<file path="config.mk">
export PLATFORM = asap7
export DESIGN_NAME = gpi_intr
export DESIGN_NICKNAME = d
export VERILOG_FILES = /design/src/rtl/gpi_pkg.sv /design/src/rtl/gpi_debounce.sv /design/src/rtl/gpi_intr.sv
export SDC_FILE = /design/constraint.sdc
export NUM_CORES = 1
export LEC_CHECK = 0
export BUFFER_PORTS_ARGS = -buffer_cell BUFx2_ASAP7_75t_R
export CAP_MARGIN = 10
export CORE_MARGIN = 1.2
export CORE_UTILIZATION = 35
export CORNER = WC
export DETAILED_ROUTE_END_ITERATION = 10
export GPL_ROUTABILITY_DRIVEN = 1
export GPL_TIMING_DRIVEN = 0
export MAX_ROUTING_LAYER = M5
export PLACE_DENSITY = 0.65
export SLEW_MARGIN = 20
export SYNTH_ARGS = -nofsm -noshare
export SYNTH_HDL_FRONTEND = slang
export SYNTH_SLANG_ARGS = --single-unit
</file>
<file path="constraint.sdc">
# times in ps, capacitances in fF
create_clock -name clk_i -period 458 [get_ports clk_i]
set_input_delay 0 -clock clk_i [delete_from_list [all_inputs] [get_ports clk_i]]
set_output_delay 0 -clock clk_i [all_outputs]
set_load 3 [all_outputs]
</file>
<file path="src/rtl/gpi_pkg.sv">
// Shared definitions for the general-purpose input block: register offsets
// and the byte-enable expansion used by all register writes.
package gpi_pkg;

    localparam logic [9:0] GPI_DATA_OFFSET       = 10'h000;
    localparam logic [9:0] GPI_RISE_EN_OFFSET    = 10'h004;
    localparam logic [9:0] GPI_FALL_EN_OFFSET    = 10'h008;
    localparam logic [9:0] GPI_INTR_STATE_OFFSET = 10'h00C;
    localparam logic [9:0] GPI_RAW_OFFSET        = 10'h010;

    localparam int unsigned GPI_BUS_WIDTH = 32;

    // Expand the four byte enables into a per-bit write mask.
    function automatic logic [GPI_BUS_WIDTH-1:0] gpi_be_to_mask(input logic [3:0] be);
        logic [GPI_BUS_WIDTH-1:0] mask;
        mask = 32'h0000_0000;
        for (int k = 0; k < 4; k++) begin
            mask[8*k +: 8] = {8{be[k]}};
        end
        return mask;
    endfunction

endpackage

</file>
<file path="src/rtl/gpi_debounce.sv">
// Single-bit debounce filter: the output follows the input only after the
// input has differed from it for DebounceCycles consecutive cycles.
module gpi_debounce
    import gpi_pkg::*;
#(
    parameter int unsigned DebounceCycles = 16
) (
    input  logic clk_i,
    input  logic rst_ni,
    input  logic raw_i,
    output logic deb_o
);

    if (DebounceCycles == 0) begin : g_bypass
        logic deb_q;

        // Filter disabled: register the input directly.
        always_ff @(posedge clk_i or negedge rst_ni) begin
            if (!rst_ni) begin
                deb_q <= 1'b0;
            end else begin
                deb_q <= raw_i;
            end
        end

        assign deb_o = deb_q;
    end else begin : g_filter
        localparam int unsigned CntW = $clog2(DebounceCycles + 1);
        localparam logic [CntW-1:0] CntLast = CntW'(DebounceCycles - 1);

        logic [CntW-1:0] cnt_q, cnt_d;
        logic            deb_q, deb_d;

        // Count disagreeing cycles; commit the new level on the last one.
        always_comb begin
            cnt_d = cnt_q;
            deb_d = deb_q;
            if (raw_i == deb_q) begin
                cnt_d = {CntW{1'b0}};
            end else if (cnt_q == CntLast) begin
                deb_d = raw_i;
                cnt_d = {CntW{1'b0}};
            end else begin
                cnt_d = cnt_q + CntW'(1);
            end
        end

        // Filter state flops.
        always_ff @(posedge clk_i or negedge rst_ni) begin
            if (!rst_ni) begin
                cnt_q <= {CntW{1'b0}};
                deb_q <= 1'b0;
            end else begin
                cnt_q <= cnt_d;
                deb_q <= deb_d;
            end
        end

        assign deb_o = deb_q;
    end

endmodule

</file>
<file path="src/rtl/gpi_intr.sv">
// General-purpose input block: synchronized, debounced inputs with per-bit
// rise/fall interrupt enables, sticky W1C status and one level interrupt.
module gpi_intr
    import gpi_pkg::*;
#(
    parameter int unsigned GpiWidth       = 16,
    parameter int unsigned SyncStages     = 2,
    parameter int unsigned DebounceCycles = 16
) (
    input  logic                clk_i,
    input  logic                rst_ni,
    input  logic                device_req_i,
    input  logic [31:0]         device_addr_i,
    input  logic                device_we_i,
    input  logic [3:0]          device_be_i,
    input  logic [31:0]         device_wdata_i,
    output logic                device_rvalid_o,
    output logic [31:0]         device_rdata_o,
    input  logic [GpiWidth-1:0] gp_i,
    output logic                gp_intr_o
);

    logic [GpiWidth-1:0] sync_q [SyncStages];
    logic [GpiWidth-1:0] raw_s;
    logic [GpiWidth-1:0] deb_s;
    logic [GpiWidth-1:0] deb_q;
    logic [GpiWidth-1:0] rise_s, fall_s, set_s, clr_s;

    logic [GpiWidth-1:0] rise_en_q, rise_en_d;
    logic [GpiWidth-1:0] fall_en_q, fall_en_d;
    logic [GpiWidth-1:0] intr_state_q, intr_state_d;

    logic                rvalid_q;
    logic [31:0]         rdata_q, rdata_d;
    logic [31:0]         rd_val_s;
    logic                gp_intr_q;

    logic [31:0]         wmask_s;
    logic [GpiWidth-1:0] wmask_g_s;
    logic [GpiWidth-1:0] wdata_g_s;
    logic [9:0]          offset_s;
    logic                wr_s;
    logic                unused_s;

    // Input synchronizer chain; the last stage is the raw sampled value.
    always_ff @(posedge clk_i or negedge rst_ni) begin
        if (!rst_ni) begin
            for (int s = 0; s < SyncStages; s++) begin
                sync_q[s] <= {GpiWidth{1'b0}};
            end
        end else begin
            sync_q[0] <= gp_i;
            for (int s = 1; s < SyncStages; s++) begin
                sync_q[s] <= sync_q[s-1];
            end
        end
    end

    assign raw_s = sync_q[SyncStages-1];

    for (genvar g = 0; g < GpiWidth; g++) begin : g_deb
        gpi_debounce #(
            .DebounceCycles(DebounceCycles)
        ) u_deb (
            .clk_i (clk_i),
            .rst_ni(rst_ni),
            .raw_i (raw_s[g]),
            .deb_o (deb_s[g])
        );
    end

    assign rise_s = deb_s & ~deb_q;
    assign fall_s = ~deb_s & deb_q;
    assign set_s  = (rise_s & rise_en_q) | (fall_s & fall_en_q);

    assign offset_s  = device_addr_i[9:0];
    assign wr_s      = device_req_i & device_we_i;
    assign wmask_s   = gpi_be_to_mask(device_be_i);
    assign wmask_g_s = wmask_s[GpiWidth-1:0];
    assign wdata_g_s = device_wdata_i[GpiWidth-1:0];
    assign unused_s  = ^{device_addr_i[31:10], device_wdata_i, wmask_s};

    // Read mux over the pre-write register state.
    always_comb begin
        rd_val_s = 32'h0000_0000;
        case (offset_s)
            GPI_DATA_OFFSET:       rd_val_s = 32'(deb_s);
            GPI_RISE_EN_OFFSET:    rd_val_s = 32'(rise_en_q);
            GPI_FALL_EN_OFFSET:    rd_val_s = 32'(fall_en_q);
            GPI_INTR_STATE_OFFSET: rd_val_s = 32'(intr_state_q);
            GPI_RAW_OFFSET:        rd_val_s = 32'(raw_s);
            default:               rd_val_s = 32'h0000_0000;
        endcase
    end

    // Register writes; a hardware set beats a same-cycle W1C clear.
    always_comb begin
        rise_en_d = rise_en_q;
        fall_en_d = fall_en_q;
        clr_s     = {GpiWidth{1'b0}};
        if (wr_s && (offset_s == GPI_RISE_EN_OFFSET)) begin
            rise_en_d = (rise_en_q & ~wmask_g_s) | (wdata_g_s & wmask_g_s);
        end else begin
            rise_en_d = rise_en_q;
        end
        if (wr_s && (offset_s == GPI_FALL_EN_OFFSET)) begin
            fall_en_d = (fall_en_q & ~wmask_g_s) | (wdata_g_s & wmask_g_s);
        end else begin
            fall_en_d = fall_en_q;
        end
        if (wr_s && (offset_s == GPI_INTR_STATE_OFFSET)) begin
            clr_s = wdata_g_s & wmask_g_s;
        end else begin
            clr_s = {GpiWidth{1'b0}};
        end
        intr_state_d = (intr_state_q & ~clr_s) | set_s;
    end

    // Read data is returned only for read requests.
    always_comb begin
        if (device_req_i && !device_we_i) begin
            rdata_d = rd_val_s;
        end else begin
            rdata_d = 32'h0000_0000;
        end
    end

    // Register file, edge-detect history, bus response and interrupt flops.
    always_ff @(posedge clk_i or negedge rst_ni) begin
        if (!rst_ni) begin
            deb_q        <= {GpiWidth{1'b0}};
            rise_en_q    <= {GpiWidth{1'b0}};
            fall_en_q    <= {GpiWidth{1'b0}};
            intr_state_q <= {GpiWidth{1'b0}};
            rvalid_q     <= 1'b0;
            rdata_q      <= 32'h0000_0000;
            gp_intr_q    <= 1'b0;
        end else begin
            deb_q        <= deb_s;
            rise_en_q    <= rise_en_d;
            fall_en_q    <= fall_en_d;
            intr_state_q <= intr_state_d;
            rvalid_q     <= device_req_i;
            rdata_q      <= rdata_d;
            gp_intr_q    <= |intr_state_q;
        end
    end

    assign device_rvalid_o = rvalid_q;
    assign device_rdata_o  = rdata_q;
    assign gp_intr_o       = gp_intr_q;

endmodule

</file>
==> flow_metrics.env, run 1 <==
export IMPL_dominantRegCellSynth="DFFASRHQNx1"
export IMPL_ant_nets=0
export IMPL_portBuffers=64
export IMPL_drc=0
export IMPL_grt_first_pass_wirelength_um=4306
export IMPL_rsz0062_at_grt="false"
export IMPL_synth_comb_area_leader="simple AND/OR/NAND/NOR gates"
export IMPL_power_w=0.0007615
export IMPL_p_per_area_mw_per_mm2=4229
export IMPL_vias=9429
export IMPL_io_pins=122
export IMPL_vias_per_cell=6.199
export IMPL_hold_path_class="input port to flop"
export IMPL_crit_fanout=10
export IMPL_path_clk_slew_ps=23
export IMPL_clk_latency_ps=144
export IMPL_n_antenna_cell=0
export IMPL_synth_seq_area_share=0.5885
export IMPL_crit_arrival_ps=424
export IMPL_syn_area_um2=135.3
export IMPL_maxCapViolations=0
export IMPL_wl_m2_um=1030
export IMPL_synthXorXnorAreaFrac=0.03794
export IMPL_dieArea_um2=486.6
export IMPL_rows=72
export IMPL_ys_types=26
export IMPL_grt_max_degree=59
export IMPL_clock_skew_ps=10.99
export IMPL_cellLeakagePower_nw=1843
export IMPL_nets=1447
export IMPL_cts_buffer_depth=3
export IMPL_final_common_cell="BUFx2"
export IMPL_period_share=0.7021
export IMPL_die_h_um=22.06
export IMPL_routabilityCongestion=0.5807
export IMPL_synth_compound_area_frac=0.1234
export IMPL_drt_wl_total_um=2698
export IMPL_wl_m4_um=233
export IMPL_maxSlewHeadroom=0.5779
export IMPL_start_util=0.3550
export IMPL_critPathRequiredTime_ps=560
export IMPL_cts_sinks=210
export IMPL_wl_m3_um=1349
export IMPL_status="finished clean"
export IMPL_cts_htree_levels=1
export IMPL_initialDrtViolationCount=157
export IMPL_cts_buffers_inserted=27
export IMPL_slowest_stage="OR5x1"
export IMPL_globalRouteTotalUtil=0.08708
export IMPL_async_flop_share=1.000
export IMPL_final_max_slew_viol_count=0
export IMPL_ys_seq_elements=210
export IMPL_wire_per_inst_um=1.774
export IMPL_drive_above_1_share=0.3943
export IMPL_detail_route_first_pass_iterations=4
export IMPL_place_hpwl_um=1814
export IMPL_die_x_um=22.06
export IMPL_synthSimpleGateAreaFrac=0.2009
export IMPL_worst_slew_pin_slew_ps=135.1
export IMPL_root_buffer="BUFx4"
export IMPL_vdd_ir_drop_worst_v=0.001585
export IMPL_end_kind="flop"
export IMPL_postCtsSetupRepairBufs=0
export IMPL_hold_slack_ps=11.26
export IMPL_fmax_ghz=3.110
export IMPL_synthCells=796
export IMPL_grt_ovfl_total=0
export IMPL_layout_common_cells="342 x BUFx2, 210 x DFFASRHQNx1, 210 x TIEHIx1"
export IMPL_grt_pass1_vias=8904
export IMPL_cp_start_kind="input port"
export IMPL_setup_violations=0
export IMPL_cts_tree="built"
export IMPL_path_cells="BUFx2 -> BUFx2 -> BUFx2 -> BUFx2 -> OA21x2 -> BUFx2 -> OR5x1 -> BUFx2 -> BUFx3 -> BUFx4f -> AOI21x1"
export IMPL_critPathKind="input port to flop"
export IMPL_crit_path_frequent_cell="BUFx2"
export IMPL_core_area_um2=381.1
export IMPL_area_growth_syn_to_layout_pct=33.11
export IMPL_post_synth_cell_area_avg_um2=0.1699
export IMPL_max_stage_delay_ps=70
export IMPL_yosys_warnings=1
export IMPL_finalHoldViolations=0
export IMPL_synthAdderAreaFrac=0
export IMPL_fin_crit_ps=321.6
## logic make-up (layout without fill, tap and decap cells)
group	count (synthesis)	after routing
other	2	226
AO/OA/AOI/OAI	146	146
flip-flops	210	210
XOR/XNOR	32	32
AND/OR/NAND/NOR	298	298
buffers and inverters	108	465
## report_power, final
part           switching, W  internal, W  leakage, nW  total [W]
clock network      0.000147     0.000201          117   0.000347
logic             0.0000435    0.0000488         1250  0.0000936
registers         0.0000135     0.000307          477   0.000321
## synth_stat cells (all sizes together) (15+ instances only)
| master | number | share of area |
|---|---|---|
| NOR2 | 33 | 0.021 |
| AND4 | 20 | 0.015 |
| AND3 | 48 | 0.031 |
| NAND2 | 66 | 0.043 |
| AO21 | 16 | 0.010 |
| XOR2 | 32 | 0.038 |
| OR3 | 49 | 0.032 |
| OA222 | 15 | 0.019 |
| INV | 70 | 0.023 |
| BUF | 38 | 0.026 |
| OA21 | 51 | 0.038 |
| OAI21 | 32 | 0.028 |
| DFFASRHQN | 210 | 0.59 |
| OR4 | 20 | 0.015 |
| AND2 | 49 | 0.032 |
| AOI21 | 32 | 0.028 |
## final cells by class
class	instances	area (um^2)
Fill cell	1929	201.0
Sequential cell	210	79.61
Multi-Input combinational cell	476	49.00
Timing Repair Buffer	310	24.26
Tie cell	226	9.885
Clock buffer	45	6.357
Tap cell	144	4.199
Buffer	38	3.514
Inverter	70	3.062
Clock inverter	2	0.1750
## stage by stage
step | cell area (um^2) | worst slack (ps) | TNS, ps | utilization | instances
floorplan | 145.1 | 129.5 | 0 | - | 1020
global placement | 153.9 | -227.8 | -44712 | 0.4040 | 1228
detailed placement | 155.8 | 54.81 | 0 | 0.4088 | 1232
CTS | 180.0 | 143.9 | 0 | 0.4723 | 1520
global route | 180.1 | 133.1 | 0 | 0.4725 | 1521
finish | 180.1 | 136.4 | 0 | 0.4725 | 1521
## path summary, 6_finish.rpt
path                            slack (ps)                        startpoint                                 to  cells after the start
worst max register to register         145  g_deb[0].u_deb.g_filter.cnt_q[0]               g_deb[0].u_deb.deb_o                      4
worst max-delay path                   136                  device_addr_i[2]                  device_rdata_o[5]                     11
max in group asynchronous              223                            rst_ni  g_deb[15].u_deb.g_filter.cnt_q[3]                      9
worst min-delay path                    11                device_wdata_i[14]                   intr_state_q[14]                      7
min in group asynchronous               23                            rst_ni   g_deb[1].u_deb.g_filter.cnt_q[0]                      7
worst min register to register          60                        sync_q[27]                          raw_s[11]                      1
## layer usage
layer,vias to the layer above,share of wire,track usage
M7,-,0,-
M2,5287,0.38,0.1576
M1,3595,-,-
M3,461,0.50,0.1390
M4,86,0.086,0.01553
M6,0,0,-
M5,0,0.032,0.01421
## what timing repair did
action | CTS | global route
endpoints found under the setup margin | 0 | 0
hold endpoints to repair | 241 | 11
hold buffers | 241 | 1
## critical path: cells and delay by family
kind / cells / cell delay [ps]
buffers and inverters: 8 / 280
AO/OA/AOI/OAI: 2 / 70
AND/OR/NAND/NOR: 1 / 70
## state kept, by name, indices dropped and copies added (netlist names)
name and cells:
gp_intr_o 1, deb_q 16, g_deb.u_deb.g_filter.cnt_q 80, sync_q 16
intr_state_q 16, g_deb.u_deb.deb_o 16, fall_en_q 16, device_rdata_o 16
rise_en_q 16, device_rvalid_o 1, raw_s 16
Note: power is estimated with default switching activity, not from simulation.
==> run 2, diff against run 1 <==
ABC_AREA = 1   (was default)
clock period = 325 ps   (was 458 ps; I/O delays follow)
==> run 2 against run 1 <==
Effect of this change: power rose by 42%; clock skew increased by 0.85 ps; non-clock buffer count increased by 36; clock-buffer cell count is 4 higher; critical path type is now flop to flop; largest cell class unchanged; highest routed layer unchanged.
==> flow_metrics.env, run 2 <==
export IMPL_rows=76
export IMPL_final_max_slew_viol_count=0
export IMPL_crit_family="simple AND/OR/NAND/NOR gates"
export IMPL_cts_tree="built"
export IMPL_cts_resized=0
export IMPL_cts_sinks=210
export IMPL_status="finished clean"
export IMPL_critPathRequiredTime_ps=436
export IMPL_regMostFlops="g_deb.u_deb.g_filter.cnt_q"
export IMPL_seq_area_um2=79.61
export IMPL_dpl_cell_count=1453
export IMPL_design_area_um2=198.0
export IMPL_max_stage_delay_ps=109
export IMPL_largest_register_ff_count=80
export IMPL_nets=1697
export IMPL_detail_route_first_pass_iterations=3
export IMPL_synth_seq_area_share=0.5311
export IMPL_globalRouteTotalUtil=0.08754
export IMPL_area_growth_syn_to_layout_pct=32.09
export IMPL_crit_buf_inv=0
export IMPL_cp_start_kind="flop"
export IMPL_fin_crit_ps=318.0
export IMPL_io_pins=122
export IMPL_die_h_um=23.09
export IMPL_grt_ovfl_total=0
export IMPL_grt_pass1_vias=10006
export IMPL_path_cells="OR3x1 -> OR3x1 -> NOR2x1 -> AO21x1"
export IMPL_multi_input_area_um2=57.90
export IMPL_pre_cts_ws_ps=-98.76
export IMPL_vdd_ir_drop_worst_v=0.002942
export IMPL_path_clk_slew_ps=23
export IMPL_ys_seq_elements=210
export IMPL_maxSlewHeadroom=0.4562
export IMPL_crit_path_frequent_cell="OR3x1"
export IMPL_vias_per_cell=5.879
export IMPL_crit_arrival_ps=429
export IMPL_fmax_ghz=3.145
export IMPL_yosys_top_cells_count="210 x DFFASRHQNx1, 210 x INVx1, 90 x NAND2x1"
export IMPL_critPathKind="flop to flop"
export IMPL_dieArea_um2=533.3
export IMPL_routabilityCongestion=0.5619
export IMPL_stdcell_count=1782
export IMPL_cts_buffers_inserted=27
export IMPL_hold_slack_ps=2.763
export IMPL_place_hpwl_um=2001
export IMPL_root_buffer="BUFx4"
export IMPL_setup_violations=0
export IMPL_finalHoldViolations=0
export IMPL_post_synth_cell_area_avg_um2=0.1484
export IMPL_final_common_cell="BUFx2"
export IMPL_final_setup_worst_slack_ps=7.030
export IMPL_path_depth=4
export IMPL_startpoint="g_deb[13].u_deb.g_filter.cnt_q[0]"
export IMPL_dominantRegCellSynth="DFFASRHQNx1"
export IMPL_layout_common_cells="384 x BUFx2, 210 x INVx1, 210 x DFFASRHQNx1, 210 x TIEHIx1, 90 x NAND2x1"
export IMPL_r2r_slack_ps=7
export IMPL_core_area_um2=423.3
export IMPL_yosys_warnings=1
export IMPL_fin_tns_setup_ps=0
export IMPL_vias=10477
export IMPL_ys_types=25
export IMPL_async_flop_share=1.000
export IMPL_grt_first_pass_wirelength_um=4764
export IMPL_r2r_start="g_deb[13].u_deb.g_filter.cnt_q[0]"
export IMPL_drc=0
export IMPL_initialDrtViolationCount=167
export IMPL_ant_nets=0
export IMPL_start_util=0.3541
export IMPL_rsz0062_at_grt="false"
export IMPL_yosysTopAreaCell="DFFASRHQNx1"
export IMPL_slowest_stage="DFFASRHQNx1"
export IMPL_p_per_area_mw_per_mm2=5463
export IMPL_yosysTopAreaCellShare=0.5311
export IMPL_cts_buffer_depth=3
export IMPL_end_kind="flop"
export IMPL_crit_fanout=4
export IMPL_worst_slew_pin_slew_ps=174.0
export IMPL_r2r_worst_path_cells=4
export IMPL_portBuffers=63
export IMPL_n_antenna_cell=0
export IMPL_drt_wl_total_um=2936
export IMPL_crit_end="g_deb[13].u_deb.deb_o"
export IMPL_place_area_um2=170.4
export IMPL_cts_htree_levels=1
export IMPL_r2r_end="g_deb[13].u_deb.deb_o"
export IMPL_nFillCells=2157
export IMPL_clk_latency_ps=148
export IMPL_grt_max_degree=59
export IMPL_maxCapViolations=0
export IMPL_syn_area_um2=149.9
export IMPL_synthCells=1010
export IMPL_drive_above_1_share=0.3301
export IMPL_hold_path_class="input port to flop"
export IMPL_period_share=0.9784
export IMPL_wire_per_inst_um=1.648
export IMPL_cellLeakagePower_nw=1990
export IMPL_clock_skew_ps=11.84
export IMPL_synth_area_leaders="DFFASRHQNx1 53%, INVx1 6.1%, NAND2x1 5.3%"
export IMPL_die_x_um=23.09
## run 2: cell count changes after synthesis, sizes merged, moves of 16 or more
cell   before  now
AND4       20    0
AO21       16   44
AOI22       0   16
INV        70  211
NAND2      66   93
NAND3       2   49
NOR2       33   76
OA21       51   29
OAI21      32   67
OR3        49    6
XOR2       32   16
## run 2: timing repair
| item | in CTS | in global routing |
|---|---|---|
| setup endpoints to repair | 0 | 1 |
| setup buffers | 0 | 1 |
| endpoints found under the hold margin | 291 | 13 |
| hold buffers | 265 | 11 |
## run 2: metal layers
metal	wire, um	vias up	GRT usage
M1	-	4107	-
M2	1112	5824	0.1516
M3	1504	455	0.1445
M4	219	91	0.01295
M5	100	0	0.01754
M6	0	0	-
M7	0	-	-
## run 2: kinds of logic after synthesis
family	after synthesis	share of synthesized area
flip-flops	210	0.5311
other	2	0.0005837
AND/OR/NAND/NOR	342	0.2288
AO/OA/AOI/OAI	191	0.1404
buffers and inverters	249	0.08200
XOR/XNOR	16	0.01712
## run 2: metrics by stage
stage	util	total power, W
detailed placement	0.4027	0.0005352
floorplan	-	0.0005001
global placement	0.3986	0.0005307
CTS	0.4648	0.001086
finish	0.4677	0.001082
global route	0.4677	0.001122
## run 2: worst min path at each step
stage | start | endpoint | slack (ps) | depth (start not counted)
floorplan | rst_ni | deb_q[0] | -28 | 0
global placement | gp_i[3] | sync_q[19] | 7 | 1
detailed placement | gp_i[3] | sync_q[19] | 7 | 1
CTS | device_addr_i[0] | device_rdata_o[4] | 1 | 8
global route | gp_i[7] | sync_q[23] | 0.4 | 7
finish | device_addr_i[6] | device_rdata_o[4] | 3 | 6
## run 2: final cells by class
type / instances / area share
clock inverters: 1 / 0.0003682
tie cells: 226 / 0.04993
plain buffers: 38 / 0.01539
well taps: 152 / 0.02239
clock buffers: 49 / 0.03498
repair buffers: 346 / 0.1357
multi-input cells: 549 / 0.2924
flip-flops and latches: 210 / 0.4021
inverters: 211 / 0.04669
## run 2: tightest hold or removal path, stage by stage
cell and delay, ps:
BUFx2 25, NOR3x1 19, NAND3x1 36, AOI21x1 22, OAI21x1 46, AOI21x1 22
## run 2: report_power, final
part           switching (W)  leakage (nW)  internal [W]
clock               0.000210           125      0.000306
combinational      0.0000730          1410     0.0000634
sequential         0.0000131           456      0.000414
total               0.000297          1990      0.000783
